<file path="config.mk">
export PLATFORM = ihp-sg13g2
export DESIGN_NAME = tdm_demux_4ch
export DESIGN_NICKNAME = d
export VERILOG_FILES = /design/src/rtl/tdm_demux_pkg.sv /design/src/rtl/tdm_demux_slot.sv /design/src/rtl/tdm_demux_4ch.sv
export SDC_FILE = /design/constraint.sdc
export NUM_CORES = 1
export LEC_CHECK = 0
export BUFFER_PORTS_ARGS = -buffer_cell sg13g2_buf_2
export CAP_MARGIN = 30
export CORE_UTILIZATION = 35
export DETAILED_ROUTE_END_ITERATION = 10
export GPL_TIMING_DRIVEN = 0
export PLACE_DENSITY_LB_ADDON = 0.08
export SYNTH_ARGS = -nofsm -noshare
export SYNTH_HDL_FRONTEND = slang
export SYNTH_HIERARCHICAL = 1
export SYNTH_SLANG_ARGS = --single-unit
</file>
<file path="constraint.sdc">
create_clock -name clk -period 1.5 [get_ports clk]
set_clock_uncertainty 0.05 [all_clocks]
set_input_delay 0.15 -clock clk [delete_from_list [all_inputs] [get_ports clk]]
set_output_delay 0.15 -clock clk [all_outputs]
set_load 0.01 [all_outputs]
</file>
<file path="src/rtl/tdm_demux_pkg.sv">
// Shared constants and types for the 4-channel TDM demultiplexer.
package tdm_demux_pkg;

  localparam int unsigned NUM_CH = 4;
  localparam int unsigned CH_W   = 2;

  typedef logic [CH_W-1:0] ch_idx_t;

endpackage : tdm_demux_pkg

</file>
<file path="src/rtl/tdm_demux_slot.sv">
// One-entry output register slice for a single demux channel.
// A load takes priority over a drain, so a simultaneous load and drain
// replaces the data and keeps valid high.
module tdm_demux_slot #(
  parameter int unsigned WIDTH = 16
) (
  input  logic             clk,
  input  logic             rst,
  input  logic             load,
  input  logic [WIDTH-1:0] data_in,
  input  logic             ready_in,
  output logic             valid_out,
  output logic [WIDTH-1:0] data_out
);

  logic             valid_q;
  logic [WIDTH-1:0] data_q;

  // Slot occupancy and data: load wins, otherwise a drain empties the slot
  always_ff @(posedge clk) begin
    if (rst) begin
      valid_q <= 1'b0;
      data_q  <= '0;
    end else if (load) begin
      valid_q <= 1'b1;
      data_q  <= data_in;
    end else if (ready_in) begin
      valid_q <= 1'b0;
    end
  end

  assign valid_out = valid_q;
  assign data_out  = data_q;

endmodule : tdm_demux_slot

</file>
<file path="src/rtl/tdm_demux_4ch.sv">
// Four-channel time-division demultiplexer: distributes a serialized sample
// stream round-robin to four valid/ready output channels, with s_sof
// realigning the stream to channel 0.
// Optional feature macro: TDM_SYNC_CHECK_EN adds the sync_err / err_cnt
// frame-misalignment checker.
module tdm_demux_4ch
  import tdm_demux_pkg::*;
#(
  parameter int unsigned WIDTH = 16
) (
  input  logic                    clk,
  input  logic                    rst,
  input  logic                    s_valid,
  output logic                    s_ready,
  input  logic [WIDTH-1:0]        s_data,
  input  logic                    s_sof,
  output logic [NUM_CH-1:0]       m_valid,
  input  logic [NUM_CH-1:0]       m_ready,
  output logic [NUM_CH*WIDTH-1:0] m_data
`ifdef TDM_SYNC_CHECK_EN
  ,
  output logic                    sync_err,
  output logic [7:0]              err_cnt
`endif
);

  ch_idx_t             ch_sel_q;
  ch_idx_t             ch_sel_d;
  ch_idx_t             dest;
  logic                accept;
  logic [NUM_CH-1:0]   load;

  // s_sof forces the beat to channel 0 regardless of the pointer
  assign dest    = s_sof ? '0 : ch_sel_q;
  assign s_ready = !m_valid[dest] || m_ready[dest];
  assign accept  = s_valid && s_ready;

  // Next pointer and per-slot load strobes
  always_comb begin
    ch_sel_d = ch_sel_q;
    load     = '0;
    if (accept) begin
      ch_sel_d = ch_idx_t'(dest + 1'b1);
    end
    for (int unsigned n = 0; n < NUM_CH; n++) begin
      load[n] = accept && (dest == ch_idx_t'(n));
    end
  end

  // Round-robin destination pointer
  always_ff @(posedge clk) begin
    if (rst) begin
      ch_sel_q <= '0;
    end else begin
      ch_sel_q <= ch_sel_d;
    end
  end

  for (genvar g = 0; g < NUM_CH; g++) begin : g_slot
    tdm_demux_slot #(
      .WIDTH (WIDTH)
    ) u_slot (
      .clk       (clk),
      .rst       (rst),
      .load      (load[g]),
      .data_in   (s_data),
      .ready_in  (m_ready[g]),
      .valid_out (m_valid[g]),
      .data_out  (m_data[g*WIDTH +: WIDTH])
    );
  end

`ifdef TDM_SYNC_CHECK_EN
  logic       misalign;
  logic       sync_err_q;
  logic [7:0] err_cnt_q;

  assign misalign = accept && s_sof && (ch_sel_q != '0);

  // Misalignment pulse and saturating error count, updated together
  always_ff @(posedge clk) begin
    if (rst) begin
      sync_err_q <= 1'b0;
      err_cnt_q  <= '0;
    end else begin
      sync_err_q <= misalign;
      if (misalign && (err_cnt_q != '1)) begin
        err_cnt_q <= err_cnt_q + 8'd1;
      end
    end
  end

  assign sync_err = sync_err_q;
  assign err_cnt  = err_cnt_q;
`else
  // No checker: s_sof realigns the pointer silently.
`endif

endmodule : tdm_demux_4ch

</file>
==> reports/results.ini, run 1 <==
[run_status]
status=complete, but fails checks
violations=max-fanout violations, negative setup slack

[clocking]
cts_buffers=17
clockBufferDepth=2
clk_pin_slew_ns=0.03
root_buffer=buf_4
h-tree-depth=4
cts_sinks=70
clkLatencyLatePin_ns=0.33
cts_tree=done

[drt]
drc=0
drt-total-wl_mm=13.92
avgRoutedWirePerCell_um=24.04
avgViaCountPerCell=4.855
dr.pass1.iters=4
ant_nets=0
via_count=2811
dr.first_iter.drc_count=88

[die]
io_pins=93
row_count=34
initial_core_util_pct=36.07
die_w_um=166.7
die_area_mm2=0.02780
taps=0
core_area_mm2=0.01684
die_h_um=166.7

[global_route]
grt_pass1_wl_mm=21.28
grt_max_degree=17
antenna_found_initial=0
grt.total_usage_pct=6.884
first_global_vias=3108
grt_overflow=0

[timing]
relSlewSlack_pct=89.27
max_freq_ghz=0.6426
period_share_pct=103.8
hold_viol=0
grt_setup_unrepaired=true
slew_violations=0
setup_slack_ns=-0.05627
worstMarginPinSlew_ns=0.2691
period_needed_ns=1.556
drv_fanout=1
setup-violations-final=50

[critical_path]
worstPathArrival_ns=1.71
r2r_start=ch_sel_q[1]$_SDFFE_PP0P_
worstPathRequired_ns=1.66
rrSetupSlack_ns=-0.06
worstPathMaxFanout=8
worstReg2RegEnd=g_slot[3].u_slot/data_out[9]$_SDFFE_PP0P_
crit_type=flip-flop to flip-flop
end_kind=flip-flop
critPathLaunchType=flip-flop
crit_start=ch_sel_q[1]$_SDFFE_PP0P_
r2r_cells=12

[synth]
ys_ff_latch=70
synth-seq-area-share_pct=56.45
synth_top_flop_cell=dfrbpq_1
synth_top_area_share_pct=56.45
synthTopCellsByArea=dfrbpq_1 56%, nand2b_1 10%, a21oi_2 8.6%
ys_types=20
synthTopCellsByCount=70 x dfrbpq_1, 68 x nand2b_1, 66 x nand2_1, 36 x a21oi_2, 33 x a21oi_1
synth_most_common_cell=dfrbpq_1
syn-instance-count=327
synth_top_area_cell=dfrbpq_1
ys_warn_count=7
syn_area_mm2=0.006075
synth_area_per_cell_um2=18.58

[layout]
n_antenna_cell=0
syn_to_final_growth_pct=57.71
drive_above_1_share_pct=46.11
layout.nets=595
fin_area_mm2=0.009580

[place]
dpl_cell_area_mm2=0.007515
hpwl_mm=10.33
gp_congestion=0.5162
port_buffers=92

[hold_path]
hold_path_depth=4
hold_path_class=primary input to flip-flop
min_from=s_valid
hold_end=ch_sel_q[1]$_SDFFE_PP0P_

[run]
drv_cap=0

[pwr]
power_density_mw_per_mm2=460.4
leakage_uw=0.5319
ir_drop_v=0.004776
fin_total_pwr_uw=4410

per-stage QoR:
stage	util [%]	TNS, ns	hold slack (ns)	instances	setup WS [ns]
floorplan	-	0	0.1558	392	0.04742
global placement	43.89	-7.085	0.2394	484	-0.2023
finish	56.88	-1.279	0.03054	579	-0.05627
CTS	52.89	-0.06476	0.01841	575	-0.01550
detailed placement	44.62	-25.21	0.2426	501	-0.5029
global route	56.88	-7.453	0.01382	579	-0.1641
power by group:
group | internal (uW) | switching, uW
Clock | 823 | 534
Combinational | 249 | 194
Sequential | 2590 | 20.4
Total | 3660 | 749
layout by cell type (no fill, tap or decap), drive strengths merged, types with 3 or more instances in the layout:
cell type    netlist  layout
a21oi             69      69
a221oi             3       3
buf               21     177
dfrbpq            70      70
dlygate4sd3        0      21
inv                7      17
nand2             66      66
nand2b            68      68
nor2b              3       3
o21ai              5       5
tiehi              5      70
layer usage:
layer	vias up	wire length (um)	share of wire (%)	GRT usage [%]
Metal5	-	0	0	0
Metal4	0	107	0.77	0
Metal3	15	5892	42	10.65
Metal2	1244	7920	57	17.70
Metal1	1552	-	-	-
kinds of logic (layout without fill, tap and decap cells):
logic type             count (synthesis)  after routing  synth area share [%]
DFF                                   70             70                 56.45
muxes                                  1              1                0.2987
AOI/OAI and AO/OA                     79             79                 15.35
other                                  5             70                0.5974
buffers and inverters                 28            215                 7.587
and+or+nand+nor                      144            144                 19.71
cell type report:
cell class / instances / area, um2
flip-flops and latches: 70 / 3433
inverters: 7 / 54.43
clock inverters: 10 / 54.43
clock buffers: 17 / 391.9
tie cells: 70 / 508.0
fillers: 935 / 7261
plain buffers: 20 / 522.5
repair buffers: 161 / 2185
multi-input cells: 224 / 2431
registers in the layout (all words and copies together) (netlist names):
register                 flops
g_slot.u_slot/data_out      64
g_slot.u_slot/valid_out      4
ch_sel_q                     2
critical path, cell delays in order, from the launching register on:
cell	delay, ns
dfrbpq_2	0.21
buf_16	0.08
mux2_1	0.15
a22oi_1	0.08
o21ai_1	0.12
buf_1	0.10
o21ai_1	0.12
buf_2	0.12
nor2_2	0.07
buf_8	0.10
buf_16	0.07
nand2b_1	0.10
a21oi_2	0.06
how the worst max path moves through the flow:
stage                                                 end  cells after the start
6_report        g_slot[3].u_slot/data_out[9]$_SDFFE_PP0P_                     12
5_1_grt         g_slot[1].u_slot/data_out[8]$_SDFFE_PP0P_                     12
4_1_cts         g_slot[2].u_slot/data_out[5]$_SDFFE_PP0P_                     11
3_5_place_dp    g_slot[2].u_slot/data_out[8]$_SDFFE_PP0P_                     11
3_3_place_gp    g_slot[2].u_slot/data_out[5]$_SDFFE_PP0P_                      8
2_1_floorplan  g_slot[2].u_slot/data_out[10]$_SDFFE_PP0P_                      8
repair_timing:
| action | in CTS | in global routing |
|---|---|---|
| gates resized for setup | 66 | 85 |
| hold buffers | 21 | 0 |
| endpoints found under the hold margin | 69 | 0 |
| pin swaps | 24 | 50 |
| setup buffers | 29 | 8 |
| endpoints found under the setup margin | 69 | 70 |
(Power assumes the default switching activity.)
==> run 2: changes to the inputs <==
- SETUP_SLACK_MARGIN: not set -> 0.4
==> run 2 against run 1 <==
Compared with the run above: the run still ends with max-fanout violations, negative setup slack unresolved; register-to-register slack got worse by 0.12 ns; sequential cell count did not move; first-iteration DRC count rose by 42%; fmax fell by 7.3%; worst setup slack got worse by 0.12 ns; wire length rose by 5.7%.
==> reports/results.ini, run 2 (synthesis results as in run 1) <==
[clocking]
cts_sinks=70
cts_tree=done
h-tree-depth=4
cts_buffers=17
clkLatencyLatePin_ns=0.33
root_buffer=buf_4
clk_pin_slew_ns=0.03
clockBufferDepth=2

[timing]
hold_viol=0
relSlewSlack_pct=89.53
period_share_pct=111.9
drv_fanout=1
setup-violations-final=70
slew_violations=0
grt_setup_unrepaired=true
worstMarginPinSlew_ns=0.2626
fin_setup_tns_ns=-7.973
max_freq_ghz=0.5958
period_needed_ns=1.678
setup_slack_ns=-0.1784

[pwr]
fin_total_pwr_uw=4525
leakage_uw=0.5250
ir_drop_v=0.005062
power_density_mw_per_mm2=451.4

[global_route]
grt_max_degree=17
first_global_vias=3176
grt.total_usage_pct=7.249
antenna_found_initial=0
grt_overflow=0
grt_pass1_wl_mm=22.39

[place]
pre_cts_ws_ns=-0.5750
dpl_cell_area_mm2=0.007561
port_buffers=92
hpwl_mm=10.33
gp_congestion=0.5365

[critical_path]
critPathLaunchType=flip-flop
worstPathArrival_ns=1.84
end_kind=flip-flop
crit_type=flip-flop to flip-flop
worstPathMaxFanout=8
worstPathRequired_ns=1.66

[layout]
final_cell_mix=99 x buf_2, 70 x tiehi, 68 x dfrbpq_1
layout.nets=607
drive_above_1_share_pct=46.81
final_common_cell=buf_2
largest_register_ffs=64
n_antenna_cell=0
fin_area_mm2=0.01002
syn_to_final_growth_pct=65.02
final_core_util_pct=59.52

[die]
io_pins=93
die_w_um=166.7
initial_core_util_pct=36.07
core_area_mm2=0.01684
die_area_mm2=0.02780
die_h_um=166.7
row_count=34
taps=0

[drt]
via_count=2921
dr.first_iter.drc_count=125
dr.pass1.iters=4
drt-total-wl_mm=14.71
ant_nets=0
avgViaCountPerCell=4.901
drc=0
avgRoutedWirePerCell_um=24.69

[run_status]
status=complete, but fails checks
violations=max-fanout violations, negative setup slack

[run]
drv_cap=0

[hold_path]
hold_path_class=primary input to flip-flop

## run 2: path summary, 6_finish.rpt
kind	startpoint	end	slack [ns]	depth (start not counted)
max	ch_sel_q[1]$_SDFFE_PP0P_	g_slot[2].u_slot/data_out[11]$_SDFFE_PP0P_	-0.18	13
min	s_valid	ch_sel_q[1]$_SDFFE_PP0P_	0.04	4
max reg2reg	ch_sel_q[1]$_SDFFE_PP0P_	g_slot[2].u_slot/data_out[11]$_SDFFE_PP0P_	-0.18	13
min reg2reg	g_slot[2].u_slot/data_out[11]$_SDFFE_PP0P_	g_slot[2].u_slot/data_out[11]$_SDFFE_PP0P_	0.25	2
## run 2: area by class of cell
type	count	area (um2)
clock inverter	10	54.43
tie	70	508.0
fill	878	6817
buffer	21	633.2
inverter	7	83.46
clock buffer	22	428.2
multi-input combinational	224	2444
timing repair buffer	172	2440
sequential	70	3433
## run 2: worst max-delay path, stage by stage (launching register included)
cell	delay [ns]
dfrbpq_2	0.19
buf_8	0.08
buf_16	0.07
nor2b_2	0.10
a22oi_1	0.09
o21ai_1	0.20
o21ai_1	0.12
buf_2	0.11
nor4_2	0.13
buf_8	0.13
buf_16	0.08
buf_16	0.07
nand2b_2	0.09
a21oi_2	0.05
## run 2: what timing repair did
item | in CTS | in global routing
endpoints found under the setup margin | 71 | 71
endpoints found under the hold margin | 69 | 0
gates resized for setup | 124 | 43
hold buffers | 21 | 0
pin swaps | 53 | 19
setup buffers | 35 | 7
## run 2: metrics by stage
step | cells | hold slack [ns]
2_1_floorplan | 392 | 0.1557
3_3_place_gp | 484 | 0.2349
3_5_place_dp | 501 | 0.2408
4_1_cts | 589 | 0.01075
5_1_grt | 596 | 0.03812
6_report | 596 | 0.04114
## run 2: layer usage
metal   vias to the layer above  part of all wire, %  global-route usage [%]  wire (um)
Metal4                        3                  1.1                 0.06524        158
Metal1                     1588                    -                       -          -
Metal5                        -                0.082                       0         12
Metal3                       35                   41                   10.65       6094
Metal2                     1295                   57                   19.31       8448
## run 2: report_power, final
group	switching, uW	total [uW]	internal (uW)
Combinational	211	499	289
Clock	554	1420	861
Sequential	21.4	2610	2590
Total	786	4530	3740
==> run 3: changes to the inputs <==
- GPL_ROUTABILITY_DRIVEN: not set -> 1
- RECOVER_POWER: not set -> 25
- SLEW_MARGIN: not set -> 20
==> run 3 against run 2 <==
Compared with the run above: the flow still finishes with violations (max-fanout violations, negative setup slack); die area is the same; first-iteration DRC count shrank 5.6%; non-clock buffer count is the same; via count grew 0.79%.
==> reports/results.ini, run 3 (synthesis results as in run 1) <==
[die]
die_w_um=166.7
row_count=34
die_area_mm2=0.02780
io_pins=93
initial_core_util_pct=36.07
taps=0
die_h_um=166.7
core_area_mm2=0.01684

[critical_path]
path_buf_inv=6
cp_slowest_stage_delay_ns=0.20
r2r_cells=13
worstPathArrival_ns=1.84
crit_type=flip-flop to flip-flop
crit_start=ch_sel_q[1]$_SDFFE_PP0P_
cp_cell_sequence=buf_8 > buf_16 > nor2b_2 > a22oi_1 > o21ai_1 > o21ai_1 > buf_2 > nor4_2 > buf_8 > buf_16 > buf_16 > nand2b_2 > a21oi_2
crit_family=buffers and inverters
worstPathRequired_ns=1.66
end_kind=flip-flop
r2r_start=ch_sel_q[1]$_SDFFE_PP0P_
crit_top_cell=buf_16
slowest_stage=o21ai_1
rrSetupSlack_ns=-0.18
worstPathMaxFanout=8
worstReg2RegEnd=g_slot[2].u_slot/data_out[11]$_SDFFE_PP0P_
critPathLaunchType=flip-flop

[drt]
dr.pass1.iters=4
dr.first_iter.drc_count=118
drt-total-wl_mm=14.70
metal4_length_um=163
wl_metal3_mm=6.077
via_count=2944
drc=0
avgRoutedWirePerCell_um=24.66
avgViaCountPerCell=4.940
wl_metal2_mm=8.432
ant_nets=0
route.top_layer_used=Metal5

[timing]
setup_slack_ns=-0.1790
drv_fanout=1
hold_viol=0
worstMarginPinSlew_ns=0.2613
setup-violations-final=70
fin_setup_tns_ns=-8.120
slew_violations=0
grt_setup_unrepaired=true
period_needed_ns=1.679
max_freq_ghz=0.5956
relSlewSlack_pct=89.58
period_share_pct=111.9
hold_slack_ns=0.04358

[layout]
syn_to_final_growth_pct=64.52
seq_area_mm2=0.003433
layout.nets=607
fillers=883
multiInputGateArea_mm2=0.002444
final_common_cell=buf_2
n_antenna_cell=0
final_cell_mix=82 x buf_2, 70 x tiehi, 68 x dfrbpq_1
instances_no_fill=596
largest_register_ffs=64
drive_above_1_share_pct=43.96

[clocking]
clk_pin_slew_ns=0.03
root_buffer=buf_4
cts_sinks=70
clkLatencyLatePin_ns=0.33
h-tree-depth=4
clockBufferDepth=2
cts_tree=done
cts_buffers=17

[pwr]
seq_power_share_pct=57.7
ir_drop_v=0.005060
switchingPower_uw=785.9
clkPwrFrac_pct=31.3
intPower_uw=3737
leakage_uw=0.5246
power_density_mw_per_mm2=452.7
p_comb_share_pct=11.0
switching_share_pct=17.37

[run_status]
violations=max-fanout violations, negative setup slack
status=complete, but fails checks

[hold_path]
hold_end=ch_sel_q[1]$_SDFFE_PP0P_
hold_path_class=primary input to flip-flop
min_from=s_valid
hold_path_depth=4

[global_route]
first_global_vias=3176
antenna_found_initial=0
grt.total_usage_pct=7.249
grt_max_degree=17
grt_pass1_wl_mm=22.39
grt_overflow=0

[place]
gp_congestion=0.5365
port_buffers=92
hpwl_mm=10.33
placedCellCount=501

[run]
drv_cap=0

## run 3: power groups by stage
stage               sequential, uW  combinational [uW]  clock [uW]
detailed placement            2640                 293           0
CTS                           2610                 471        1450
finish                        2610                 498        1420
floorplan                     2640                 165           0
global route                  2610                 533        1540
global placement              2640                 282           0
## run 3: how the worst max path moves through the flow
stage                                                             to  slack, ns  cells after the start
after global placement     g_slot[2].u_slot/data_out[4]$_SDFFE_PP0P_      -0.15                      9
after global routing                        ch_sel_q[0]$_SDFFE_PP0P_      -0.30                     14
after detailed placement   g_slot[2].u_slot/data_out[7]$_SDFFE_PP0P_      -0.57                     11
final                     g_slot[2].u_slot/data_out[11]$_SDFFE_PP0P_      -0.18                     13
after floorplan           g_slot[2].u_slot/data_out[10]$_SDFFE_PP0P_       0.07                      9
after CTS                 g_slot[2].u_slot/data_out[11]$_SDFFE_PP0P_      -0.09                     13
## run 3: final cells by class
| class | instances | area share (%) |
|---|---|---|
| flip-flops and latches | 70 | 34.35 |
| inverters | 7 | 0.8351 |
| multi-input cells | 224 | 24.46 |
| clock inverters | 10 | 0.5447 |
| repair buffers | 172 | 24.11 |
| plain buffers | 21 | 6.336 |
| tie cells | 70 | 5.084 |
| clock buffers | 22 | 4.285 |
## run 3: worst min-delay path, cell delays in order
cell and delay, ns:
buf_2 0.07, nand2_1 0.05, a21oi_1 0.05, a221oi_1 0.07
## run 3: repair_timing
item / CTS / global route
gates cloned: 0 / 0
setup buffers: 35 / 7
hold buffers: 21 / 0
hold endpoints to repair: 69 / 0
setup endpoints to repair: 71 / 71
pin swaps: 53 / 19
gates resized for setup: 124 / 43
## run 3: metrics by stage
| step | cell area (um2) | util (%) | setup WS (ns) | power [uW] |
|---|---|---|---|---|
| floorplan | 6603 | - | 0.07118 | 2806 |
| global placement | 7437 | 44.16 | -0.1494 | 2918 |
| detailed placement | 7561 | 44.89 | -0.5750 | 2929 |
| CTS | 9665 | 57.39 | -0.09392 | 4533 |
| global route | 9994 | 59.34 | -0.2989 | 4684 |
| finish | 9994 | 59.34 | -0.1790 | 4524 |
## run 3: routing by layer
metal   track usage [%]  up-vias
Metal1                -     1588
Metal2            19.31     1310
Metal3            10.65       39
Metal4          0.06524        7
Metal5                0        -
